$ cat src/rtl/fwd_hazard_if.sv
// Decode-side bundle for fwd_hazard_unit: decode operands and stall/bypass results.
// FWD_PERF_CNT_EN adds the load-use stall counter to the bundle.
interface fwd_hazard_if #(
    parameter int REG_BITS  = 5,
    parameter int NUM_SRC   = 2,
    parameter int FWD_DEPTH = 2
);
    localparam int SEL_W = $clog2(FWD_DEPTH + 1);

    logic                         id_valid;
    logic [NUM_SRC*REG_BITS-1:0]  id_rs;
    logic [NUM_SRC-1:0]           id_rs_used;
    logic [REG_BITS-1:0]          id_rd;
    logic                         id_reg_write;
    logic                         id_is_load;
    logic                         mem_busy;
    logic                         flush;
    logic [NUM_SRC*SEL_W-1:0]     sel_mux;
    logic                         stall_id;
`ifdef FWD_PERF_CNT_EN
    logic [31:0]                  stall_cnt;

    modport master (
        output id_valid, id_rs, id_rs_used, id_rd, id_reg_write, id_is_load,
               mem_busy, flush,
        input  sel_mux, stall_id, stall_cnt
    );
    modport slave (
        input  id_valid, id_rs, id_rs_used, id_rd, id_reg_write, id_is_load,
               mem_busy, flush,
        output sel_mux, stall_id, stall_cnt
    );
`else
    modport master (
        output id_valid, id_rs, id_rs_used, id_rd, id_reg_write, id_is_load,
               mem_busy, flush,
        input  sel_mux, stall_id
    );
    modport slave (
        input  id_valid, id_rs, id_rs_used, id_rd, id_reg_write, id_is_load,
               mem_busy, flush,
        output sel_mux, stall_id
    );
`endif
endinterface

$ cat src/rtl/fwd_hazard_unit.sv
// Forwarding select and load-use stall generation from a shadow pipeline of destination tags.
// Optional FWD_PERF_CNT_EN: 32-bit wrapping counter of load-use stall cycles.
module fwd_hazard_unit #(
    parameter int REG_BITS   = 5,
    parameter int NUM_SRC    = 2,
    parameter int FWD_DEPTH  = 2,
    parameter int LOAD_READY = 2
) (
    input  logic          clk,
    input  logic          rst_n,
    fwd_hazard_if.slave   bus
);
    localparam int SEL_W = $clog2(FWD_DEPTH + 1);

    // stg index k = instructions k stages ahead of decode; 1 is the one now in EX
    logic                stg_valid [1:FWD_DEPTH];
    logic [REG_BITS-1:0] stg_rd    [1:FWD_DEPTH];
    logic                stg_load  [1:FWD_DEPTH];

    logic [NUM_SRC*SEL_W-1:0] sel_next;
    logic [NUM_SRC*SEL_W-1:0] sel_q;
    logic [NUM_SRC-1:0]       near_ld;
    logic                     hazard;
    logic                     accept;

    // Scan from the oldest stage toward EX so the nearest producer overwrites last.
    always_comb begin
        sel_next = '0;
        near_ld  = '0;
        for (int i = 0; i < NUM_SRC; i++) begin
            for (int k = FWD_DEPTH; k >= 1; k--) begin
                if (bus.id_rs_used[i] &&
                    (bus.id_rs[i*REG_BITS +: REG_BITS] != '0) &&
                    stg_valid[k] &&
                    (stg_rd[k] == bus.id_rs[i*REG_BITS +: REG_BITS])) begin
                    sel_next[i*SEL_W +: SEL_W] = SEL_W'(k);
                    near_ld[i] = stg_load[k] && (k < LOAD_READY);
                end
            end
        end
    end

    assign hazard       = |near_ld;
    assign accept       = bus.id_valid && !hazard && !bus.flush;
    assign bus.stall_id = bus.mem_busy || (bus.id_valid && hazard && !bus.flush);
    assign bus.sel_mux  = sel_q;

    always_ff @(posedge clk or negedge rst_n) begin
        if (!rst_n) begin
            for (int k = 1; k <= FWD_DEPTH; k++) begin
                stg_valid[k] <= 1'b0;
                stg_rd[k]    <= '0;
                stg_load[k]  <= 1'b0;
            end
            sel_q <= '0;
        end else if (!bus.mem_busy) begin
            for (int k = FWD_DEPTH; k >= 2; k--) begin
                stg_valid[k] <= stg_valid[k-1];
                stg_rd[k]    <= stg_rd[k-1];
                stg_load[k]  <= stg_load[k-1];
            end
            stg_valid[1] <= accept && bus.id_reg_write;
            stg_rd[1]    <= bus.id_rd;
            stg_load[1]  <= bus.id_is_load;
            sel_q        <= accept ? sel_next : '0;
        end
    end

`ifdef FWD_PERF_CNT_EN
    logic [31:0] stall_cnt_q;

    always_ff @(posedge clk or negedge rst_n) begin
        if (!rst_n) begin
            stall_cnt_q <= '0;
        end else if (!bus.mem_busy && bus.id_valid && hazard && !bus.flush) begin
            stall_cnt_q <= stall_cnt_q + 32'd1;
        end
    end

    assign bus.stall_cnt = stall_cnt_q;
`endif

endmodule

$ cat src/flat_wrapper.sv
// flat-port wrapper written by rule: the top's interface ports become plain ports
module fwd_hazard_unit_flat 
#(
    parameter int REG_BITS   = 5,
    parameter int NUM_SRC    = 2,
    parameter int FWD_DEPTH  = 2,
    parameter int LOAD_READY = 2
)
  (clk, rst_n, bus_id_valid, bus_id_rs, bus_id_rs_used, bus_id_rd, bus_id_reg_write, bus_id_is_load, bus_mem_busy, bus_flush, bus_sel_mux, bus_stall_id);
  fwd_hazard_if #(.REG_BITS(REG_BITS), .NUM_SRC(NUM_SRC), .FWD_DEPTH(FWD_DEPTH)) bus_i ();
  input  logic clk;
  input  logic rst_n;
  input wire logic [$bits(bus_i.id_valid)-1:0] bus_id_valid;
  input wire logic [$bits(bus_i.id_rs)-1:0] bus_id_rs;
  input wire logic [$bits(bus_i.id_rs_used)-1:0] bus_id_rs_used;
  input wire logic [$bits(bus_i.id_rd)-1:0] bus_id_rd;
  input wire logic [$bits(bus_i.id_reg_write)-1:0] bus_id_reg_write;
  input wire logic [$bits(bus_i.id_is_load)-1:0] bus_id_is_load;
  input wire logic [$bits(bus_i.mem_busy)-1:0] bus_mem_busy;
  input wire logic [$bits(bus_i.flush)-1:0] bus_flush;
  output wire logic [$bits(bus_i.sel_mux)-1:0] bus_sel_mux;
  output wire logic [$bits(bus_i.stall_id)-1:0] bus_stall_id;
  assign bus_i.id_valid = bus_id_valid;
  assign bus_i.id_rs = bus_id_rs;
  assign bus_i.id_rs_used = bus_id_rs_used;
  assign bus_i.id_rd = bus_id_rd;
  assign bus_i.id_reg_write = bus_id_reg_write;
  assign bus_i.id_is_load = bus_id_is_load;
  assign bus_i.mem_busy = bus_mem_busy;
  assign bus_i.flush = bus_flush;
  assign bus_sel_mux = bus_i.sel_mux;
  assign bus_stall_id = bus_i.stall_id;
  fwd_hazard_unit #(.REG_BITS(REG_BITS), .NUM_SRC(NUM_SRC), .FWD_DEPTH(FWD_DEPTH), .LOAD_READY(LOAD_READY)) u_core (.clk(clk), .rst_n(rst_n), .bus(bus_i));
endmodule
$ cat config.mk
export PLATFORM = ihp-sg13g2
export DESIGN_NAME = fwd_hazard_unit_flat
export DESIGN_NICKNAME = d
export VERILOG_FILES = /design/src/rtl/fwd_hazard_if.sv /design/src/rtl/fwd_hazard_unit.sv /design/src/flat_wrapper.sv
export SDC_FILE = /design/constraint.sdc
export NUM_CORES = 1
export LEC_CHECK = 0
export ABC_CLOCK_PERIOD_IN_PS = 2000
export BUFFER_PORTS_ARGS = -buffer_cell sg13g2_buf_2
export CAP_MARGIN = 5
export CORE_AREA = 35 35 98 101
export DETAILED_ROUTE_END_ITERATION = 10
export DIE_AREA = 0 0 133 136
export PLACE_DENSITY_LB_ADDON = 0.2
export SETUP_SLACK_MARGIN = 0.15
export SYNTH_ARGS = -nofsm -noshare
export SYNTH_HDL_FRONTEND = slang
export SYNTH_SLANG_ARGS = --single-unit
$ cat constraint.sdc
create_clock -name clk -period 2 [get_ports clk]
set_clock_uncertainty 0.2 [all_clocks]
set_input_delay 0.4 -clock clk [delete_from_list [all_inputs] [get_ports clk]]
set_output_delay 0.4 -clock clk [all_outputs]
set_load 0.01 [all_outputs]
==> results of run 1 <==
[worst reg2reg max path: cells and delay by family, from the launching register on]
kind,cells,stage delay [ps]
AO/OA/AOI/OAI,3,490
AND/OR/NAND/NOR,1,120
buffers and inverters,1,100
flip-flops,1,220
[state kept, by name, summed over array words and instances, names as in the netlist]
signal	cells
u_core.stg_load	1
u_core.stg_valid	2
u_core.bus.sel_mux	4
u_core.stg_rd	10
[layout by cell type, fill, tap and decap left out, drive strengths merged]
cell type and count:
a21o 2, a221oi 4, a22oi 1, and2 3, and3 2, and4 1
buf 43, dfrbpq 17, inv 8, mux2 12, nand2 14, nand2b 1
nand3 5, nand3b 1, nor2b 3, nor3 1, nor4 6, o21ai 3
or2 2, or4 2, xnor2 10, xor2 8
[worst paths after layout]
path	slack [ps]	start	to
worst max-delay path	220	bus_id_rs[9]	bus_stall_id
worst min-delay path	100	u_core.bus.sel_mux[0]	u_core.bus.sel_mux[0]
worst max register to register	750	u_core.stg_rd[5]	u_core.stg_valid[1]
worst min register to register	100	u_core.bus.sel_mux[0]	u_core.bus.sel_mux[0]
max in group asynchronous	1110	rst_n	u_core.stg_rd[8]
min in group asynchronous	200	rst_n	u_core.stg_rd[4]
[final cells by class]
cell class | instances | area [um2]
clock buffers | 5 | 45.4
clock inverters | 3 | 16.3
fillers | 216 | 1510
inverters | 5 | 27.2
multi-input cells | 81 | 1030
flip-flops and latches | 17 | 835
repair buffers | 38 | 341
[metal layers]
metal / up-vias / share of wire, % / GRT usage [%]
Metal1: 469 / - / -
Metal2: 366 / 55 / 7.68
Metal3: 14 / 44 / 5.06
Metal4: 0 / 1.6 / 0
Metal5: - / 0 / 0
[through the flow]
step                utilization (%)  hold WS (ps)  worst slack, ps  power [mW]
detailed placement             57.2          94.4              198       0.625
finish                         60.4           103              221       0.752
floorplan                         -          94.0              446       0.582
global route                   60.4           132              149       0.778
CTS                            58.8           111              194       0.751
global placement               57.2          90.4              196       0.623
[cell families (layout without fill, tap and decap cells)]
group | Yosys count | after routing | synth area share [%]
compound gates | 10 | 10 | 6.35
xor+xnor | 18 | 18 | 13.6
mux | 12 | 12 | 11.4
simple gates | 41 | 41 | 22.6
flops | 17 | 17 | 43.5
buf+inv | 7 | 51 | 2.56
[power breakdown]
part           internal [mW]  switching [mW]
clock network         0.0540          0.0749
logic                 0.0635          0.0482
registers              0.490          0.0212
total                  0.607           0.144
[timing repair]
| item | 4_1_cts | 5_1_grt |
|---|---|---|
| setup endpoints to repair | 0 | 1 |
| setup buffers | 0 | 6 |
| hold buffers | 0 | 0 |
| resized for setup | 0 | 2 |
==> impl_metrics.ini, run 1 <==
[logic_synthesis]
synth_top_flop_cell = dfrbpq_1
yosysMostFrequentCell = dfrbpq_1
yosysTopAreaCellShare_pct = 43.5
ys_types = 25
avgSynthCellArea_um2 = 18.2
synth_top_area_cell = dfrbpq_1
syn_area_mm2 = 0.00191
syn_inst = 105
synthesis.nets = 129
ys_ff_latch = 17
ys_seq_area_share_pct = 43.5
yosys-top-cells-area = dfrbpq_1, mux2_1, xnor2_1, xor2_1, nand2_1
yosysWarnings = 1
synthTopCellsByCount = dfrbpq_1, nand2_1, mux2_1, xnor2_1, xor2_1

[setup_path]
crit_type = input port to primary output
arrival_ps = 1180
worstSetupEndpointType = primary output
cpMaxStageDelayCell = nor4_2
worstPathCellList = buf_2 -> nor4_2 -> a221oi_1 -> a22oi_1 -> o21ai_1 -> buf_2
path_depth = 6
cp_slowest_stage_delay_ps = 190
cp_top_family = compound AO/OA/AOI/OAI gates
cp_common_cell = buf_2
crit_buf_inv = 2
reg2reg_depth = 5
path_max_fanout = 3
startpoint_type = input port
cp.required_ps = 1400

[sta]
drv_fanout = 0
post-route-min-period_ps = 1780
fmax_ghz = 0.562
grt_setup_unrepaired = no
maxSlewViolCount = 0
tns_ps = 0
finalHoldViolCount = 0
worstMarginPinSlew_ps = 228
setup_viol = 0
finalCritPeriodShare_pct = 89.0
slew_headroom_pct = 90.9

[floorplanning]
die_area_mm2 = 0.0181
initial_core_util_pct = 50.3
n_tap_cell = 0
dieWidth_um = 133
ios = 29
die_h_um = 136
rows = 16
coreArea_mm2 = 0.00380

[detailed_routing]
drtIter0Drc = 26
antenna_left = 0
detail_route.wl_per_cell_um = 27.3
vias = 849
wl_metal2_um = 2230
metal3_wirelength_um = 1770
wl_metal4_um = 67
routed_wl_um = 4070
via_per_inst = 5.70
drt_first_pass_iters = 4
drc = 0

[finish]
instances_no_fill = 149
n_antenna_cell = 0
final_nets = 172
syn_to_final_growth_pct = 20.0
drive_above_1_share_pct = 26.2
design_area_mm2 = 0.00230

[place]
place.gp.congestion = 0.488
placed_area_mm2 = 0.00218
io_buffer_count = 28
hpwl_um = 3500
dp.cells = 135

[global_routing]
grt_pass1_vias = 928
grt_max_degree = 9
grt_usage_pct = 3.11
grt_pass1_wl_um = 6040
grt.overflow.total = 0
antenna_found_initial = 0

[clock_network]
cts_tree = done
clk_latency_ps = 190
numCtsBuffers = 5
cts.htree.levels = 2
clock_path_buffers = 2
path_clk_slew_ps = 50
cts_root_buf = buf_2
cts_sinks = 17

[pwr]
power.density_mw_per_mm2 = 327
irDropWorstVdd_mv = 4.05
p_leak_nw = 104

[hold_path]
whs_path_depth = 2
hp-class = register to register

[run]
drv_cap = 0

[outcome]
outcome = completed
(Power assumes the default switching activity.)
==> run 2: changes to the inputs <==
--- a/config.mk
+++ b/config.mk
@@ -5,12 +5,12 @@
 export SDC_FILE = /design/constraint.sdc
 export NUM_CORES = 1
 export LEC_CHECK = 0
-export ABC_CLOCK_PERIOD_IN_PS = 2000
+export ABC_CLOCK_PERIOD_IN_PS = 1550
 export BUFFER_PORTS_ARGS = -buffer_cell sg13g2_buf_2
 export CAP_MARGIN = 5
-export CORE_AREA = 35 35 98 101
+export CORE_MARGIN = 35
+export CORE_UTILIZATION = 48
 export DETAILED_ROUTE_END_ITERATION = 10
-export DIE_AREA = 0 0 133 136
 export PLACE_DENSITY_LB_ADDON = 0.2
 export SETUP_SLACK_MARGIN = 0.15
 export SYNTH_ARGS = -nofsm -noshare
==> constraint.sdc (replaced) <==
create_clock -name clk -period 1.55 [get_ports clk]
set_clock_uncertainty 0.2 [all_clocks]
set_input_delay 0.31 -clock clk [delete_from_list [all_inputs] [get_ports clk]]
set_output_delay 0.31 -clock clk [all_outputs]
set_load 0.01 [all_outputs]
==> run 2 against run 1 <==
Compared with the run above:
- wire length is 5.3% higher
- highest routed layer unchanged
- register-to-register slack worse by 380 ps
- hold slack got worse by 4.5 ps
- design area increased by 1.6%
- sequential power increased by 30%
- combinational power increased by 34%
- the flow now finishes with violations (setup timing)
- clock power grew 38%
- sequential cell count unchanged
- via count is 4.4% higher
- cell count is 4.0% higher
==> impl_metrics.ini, run 2 (synthesis gave the netlist of run 1 again) <==
[sta]
finalCritPeriodShare_pct = 101
fmax_ghz = 0.638
slew_headroom_pct = 90.2
post-route-min-period_ps = 1570
setup_slack_ps = -16.5
setup_viol = 1
drv_fanout = 0
finalHoldViolCount = 0
worstMarginPinSlew_ps = 246
maxSlewViolCount = 0
grt_setup_unrepaired = yes

[pwr]
clock_power_share_pct = 18.0
p_sw_mw = 0.203
p_leak_nw = 87.1
irDropWorstVdd_mv = 4.21
swShare_pct = 20.5
power.density_mw_per_mm2 = 424
power_frac_seq_pct = 66.8
power_frac_comb_pct = 15.2
internal-power_mw = 0.787

[clock_network]
clk_latency_ps = 200
cts_sinks = 17
cts_root_buf = buf_2
cts_tree = done
path_clk_slew_ps = 60
cts.htree.levels = 2
hold_buffers = 0
clock_path_buffers = 2
numCtsBuffers = 5

[global_routing]
grt_max_degree = 9
grt_pass1_vias = 987
grt.overflow.total = 0
grt_usage_pct = 3.42
grt_pass1_wl_um = 6520
antenna_found_initial = 0

[detailed_routing]
detail_route.wl_per_cell_um = 27.6
drt_first_pass_iters = 4
drtIter0Drc = 44
via_per_inst = 5.72
drc = 0
antenna_left = 0
vias = 886
routed_wl_um = 4280

[setup_path]
crit_type = register to primary output
cp.required_ps = 1040
worstSetupEndpointType = primary output
rrSetupSlack_ps = 370
startpoint_type = register
path_max_fanout = 5
arrival_ps = 1060

[floorplanning]
initial_core_util_pct = 53.7
dieWidth_um = 133
die_area_mm2 = 0.0177
ios = 29
n_tap_cell = 0
coreArea_mm2 = 0.00357
rows = 15
die_h_um = 133

[finish]
seqCellArea_um2 = 842
syn_to_final_growth_pct = 21.9
fill_cells = 193
multi_input_area_mm2 = 0.00103
final_common_cell = buf_2
drive_above_1_share_pct = 27.7
final_nets = 178
n_antenna_cell = 0
postLayoutCoreUtil_pct = 65.4
final_cell_mix = buf_2, buf_1, nand2_1
instances_no_fill = 155
largest_reg_flops = 10
largest-register = u_core.stg_rd

[place]
dp.cells = 142
place_ws_ps = 16.4
hpwl_um = 3490
place.gp.congestion = 0.484
io_buffer_count = 28

[hold_path]
hp-class = input port to async pin

[run]
drv_cap = 0

[outcome]
violations = setup timing
outcome = complete, but fails checks
run 2: worst max-delay path: stages (launching register included):
cell and delay (ps):
dfrbpq_2 210, or2_1 120, a221oi_1 170, a22oi_1 140, o21ai_1 110, buf_2 110
run 2: stage by stage:
step | area [um2] | setup TNS (ps) | hold WS [ps] | power (mW)
after detailed placement | 2230 | 0 | 86.7 | 0.811
after global routing | 2330 | -129 | 82.1 | 1.02
after floorplan | 1910 | 0 | 94.0 | 0.751
final | 2330 | -16.5 | 98.2 | 0.990
after CTS | 2310 | -10.6 | 93.0 | 0.990
after global placement | 2230 | 0 | 88.4 | 0.807
run 2: final cells by class:
cell class	count	share of cell area, %
Clock buffer	5	1.94
Multi-Input combinational cell	81	44.2
Sequential cell	17	36.1
Clock inverter	3	0.700
Timing Repair Buffer	44	15.9
Inverter	5	1.17
run 2: power groups by stage:
stage	Sequential, mW	Combinational (mW)	Clock [mW]
final	0.662	0.150	0.178
after global routing	0.665	0.165	0.194
after CTS	0.662	0.147	0.180
after detailed placement	0.668	0.143	0
after global placement	0.666	0.141	0
after floorplan	0.659	0.0918	0
run 2: metal layers:
layer | global-route usage (%) | part of all wire [%] | routed length [um]
Metal2 | 7.88 | 54 | 2320
Metal3 | 5.98 | 44 | 1890
Metal4 | 0 | 1.6 | 70
Metal5 | 0 | 0 | 0
run 2: worst paths after layout:
path / cells after the start / to / from
max in group asynchronous: 2 / u_core.stg_rd[2] / rst_n
min in group clk: 2 / u_core.stg_rd[7] / bus_id_rd[2]
setup / recovery: 5 / bus_stall_id / u_core.stg_rd[5]
hold / removal: 1 / u_core.stg_rd[9] / rst_n
hold reg to reg: 2 / u_core.bus.sel_mux[0] / u_core.bus.sel_mux[0]
setup reg to reg: 5 / u_core.bus.sel_mux[1] / u_core.stg_rd[7]
run 2: timing repair:
item,CTS,global route
cloned,0,0
setup endpoints to repair,1,1
gates resized for setup,5,0
setup buffers,2,3
pin swaps,5,4
==> run 3: changes to the inputs <==
--- a/config.mk
+++ b/config.mk
@@ -8,9 +8,10 @@
 export ABC_CLOCK_PERIOD_IN_PS = 1550
 export BUFFER_PORTS_ARGS = -buffer_cell sg13g2_buf_2
 export CAP_MARGIN = 5
-export CORE_MARGIN = 35
-export CORE_UTILIZATION = 48
+export CORE_AREA = 35 35 98 101
+export CTS_BUF_LIST = sg13g2_buf_4 sg13g2_buf_8
 export DETAILED_ROUTE_END_ITERATION = 10
+export DIE_AREA = 0 0 133 136
 export PLACE_DENSITY_LB_ADDON = 0.2
 export SETUP_SLACK_MARGIN = 0.15
 export SYNTH_ARGS = -nofsm -noshare
==> run 3 against run 2 <==
Compared with the run above:
- sequential share of layout area fell by 3.5 points
- global-route usage increased by 0.21 points
- setup slack got worse by 50 ps
- critical path type is now register to register
- register-to-register slack got worse by 440 ps
- via count up 10%
- sequential cell count stayed put
- the flow still finishes with violations (setup timing)
- critical path depth grew 7
- combinational power up 20%
- largest power group unchanged
- total power rose by 8.8%
- non-clock buffer count is 23 higher
- maximum frequency fell by 3.1%
- sequential power is essentially flat
==> impl_metrics.ini, run 3 (synthesis gave the netlist of run 1 again) <==
[setup_path]
arrival_ps = 1490
cp_top_family = buffers and inverters
cp.required_ps = 1420
worstPathCellList = xor2_1 -> nor4_2 -> a22oi_1 -> buf_1 -> buf_1 -> buf_1 -> buf_1 -> buf_1 -> buf_1 -> buf_1 -> buf_1 -> a21o_1
worstSetupEndpointType = register
cp_common_cell = buf_1
path_max_fanout = 4
crit_buf_inv = 8
cp_slowest_stage_delay_ps = 230
crit_type = register to register
cpMaxStageDelayCell = dfrbpq_1
startpoint_type = register

[place]
place_ws_ps = -13.1
hpwl_um = 3520
io_buffer_count = 28
place.gp.congestion = 0.488

[pwr]
power.total_mw = 1.08
p_leak_nw = 94.3
irDropWorstVdd_mv = 3.67
power.density_mw_per_mm2 = 419

[outcome]
outcome = complete, but fails checks
violations = setup timing

[finish]
multi_input_area_mm2 = 0.00105
seqCellArea_um2 = 838
syn_to_final_growth_pct = 34.2
n_antenna_cell = 0
final_nets = 201
final_cell_mix = buf_1, buf_2, dfrbpq_1
largest_reg_flops = 10
largest-register = u_core.stg_rd
final_common_cell = buf_1
drive_above_1_share_pct = 24.7
fill_cells = 179

[global_routing]
grt_pass1_wl_um = 7070
antenna_found_initial = 0
grt_max_degree = 9
grt_usage_pct = 3.63
grt_pass1_vias = 1053
grt.overflow.total = 0

[clock_network]
hold_buffers = 0
clk_latency_ps = 180
path_clk_slew_ps = 40
cts.htree.levels = 2
cts_root_buf = buf_4
numCtsBuffers = 5
cts_sinks = 17
cts_tree = done
clock_path_buffers = 2

[sta]
maxSlewViolCount = 0
worstMarginPinSlew_ps = 227
fmax_ghz = 0.619
finalCritPeriodShare_pct = 104
setup_slack_ps = -66.7
grt_setup_unrepaired = yes
finalHoldViolCount = 0
drv_fanout = 0
setup_viol = 3
post-route-min-period_ps = 1620
slew_headroom_pct = 90.9
tns_ps = -149

[detailed_routing]
detail_route.wl_per_cell_um = 26.2
routed_wl_um = 4670
vias = 978
via_per_inst = 5.49
drc = 0
antenna_left = 0
drt_first_pass_iters = 4
drtIter0Drc = 57

[floorplanning]
n_tap_cell = 0
ios = 29
coreArea_mm2 = 0.00380
die_h_um = 136
rows = 16
dieWidth_um = 133
initial_core_util_pct = 50.3
die_area_mm2 = 0.0181

[hold_path]
hp-class = input port to async pin

[run]
drv_cap = 0
[run 3: final timing paths]
kind | startpoint | endpoint | slack [ps] | cells after the start
setup / recovery | u_core.stg_rd[8] | u_core.stg_valid[1] | -70 | 12
hold / removal | rst_n | u_core.bus.sel_mux[2] | 90 | 1
setup reg to reg | u_core.stg_rd[8] | u_core.stg_valid[1] | -70 | 12
hold reg to reg | u_core.bus.sel_mux[2] | u_core.bus.sel_mux[2] | 100 | 2
max in group asynchronous | rst_n | u_core.bus.sel_mux[0] | 760 | 2
min in group clk | u_core.bus.sel_mux[2] | u_core.bus.sel_mux[2] | 100 | 2
[run 3: cell type report]
class | count | share of cell area (%)
multi-input cells | 81 | 40.7
flip-flops and latches | 17 | 32.6
repair buffers | 67 | 22.1
clock buffers | 5 | 2.82
inverters | 5 | 1.06
clock inverters | 3 | 0.636
[run 3: layer usage]
metal   wire length [um]  up-vias  global-route usage (%)
Metal5                 0        -                       0
Metal4               144        0                       0
Metal3              1880       24                    5.51
Metal2              2650      424                    9.46
Metal1                 -      530                       -
[run 3: metrics by stage]
step           utilization (%)  std cells  instance area, um2  hold WS, ps
2_1_floorplan                -        105                1910         94.0
3_3_place_gp              58.5        142                2230         88.9
3_5_place_dp              58.5        142                2230         92.0
4_1_cts                   66.5        174                2530         89.0
5_1_grt                   67.6        178                2570         84.0
6_report                  67.6        178                2570         93.5
[run 3: power breakdown]
group	internal (mW)	switching (mW)
combinational	0.100	0.0794
sequential	0.636	0.0276
clock	0.124	0.110
total	0.860	0.217
[run 3: timing repair]
| item | 4_1_cts | 5_1_grt |
|---|---|---|
| pin swaps | 10 | 10 |
| setup buffers | 24 | 4 |
| endpoints found under the setup margin | 1 | 4 |
| gates resized for setup | 7 | 1 |
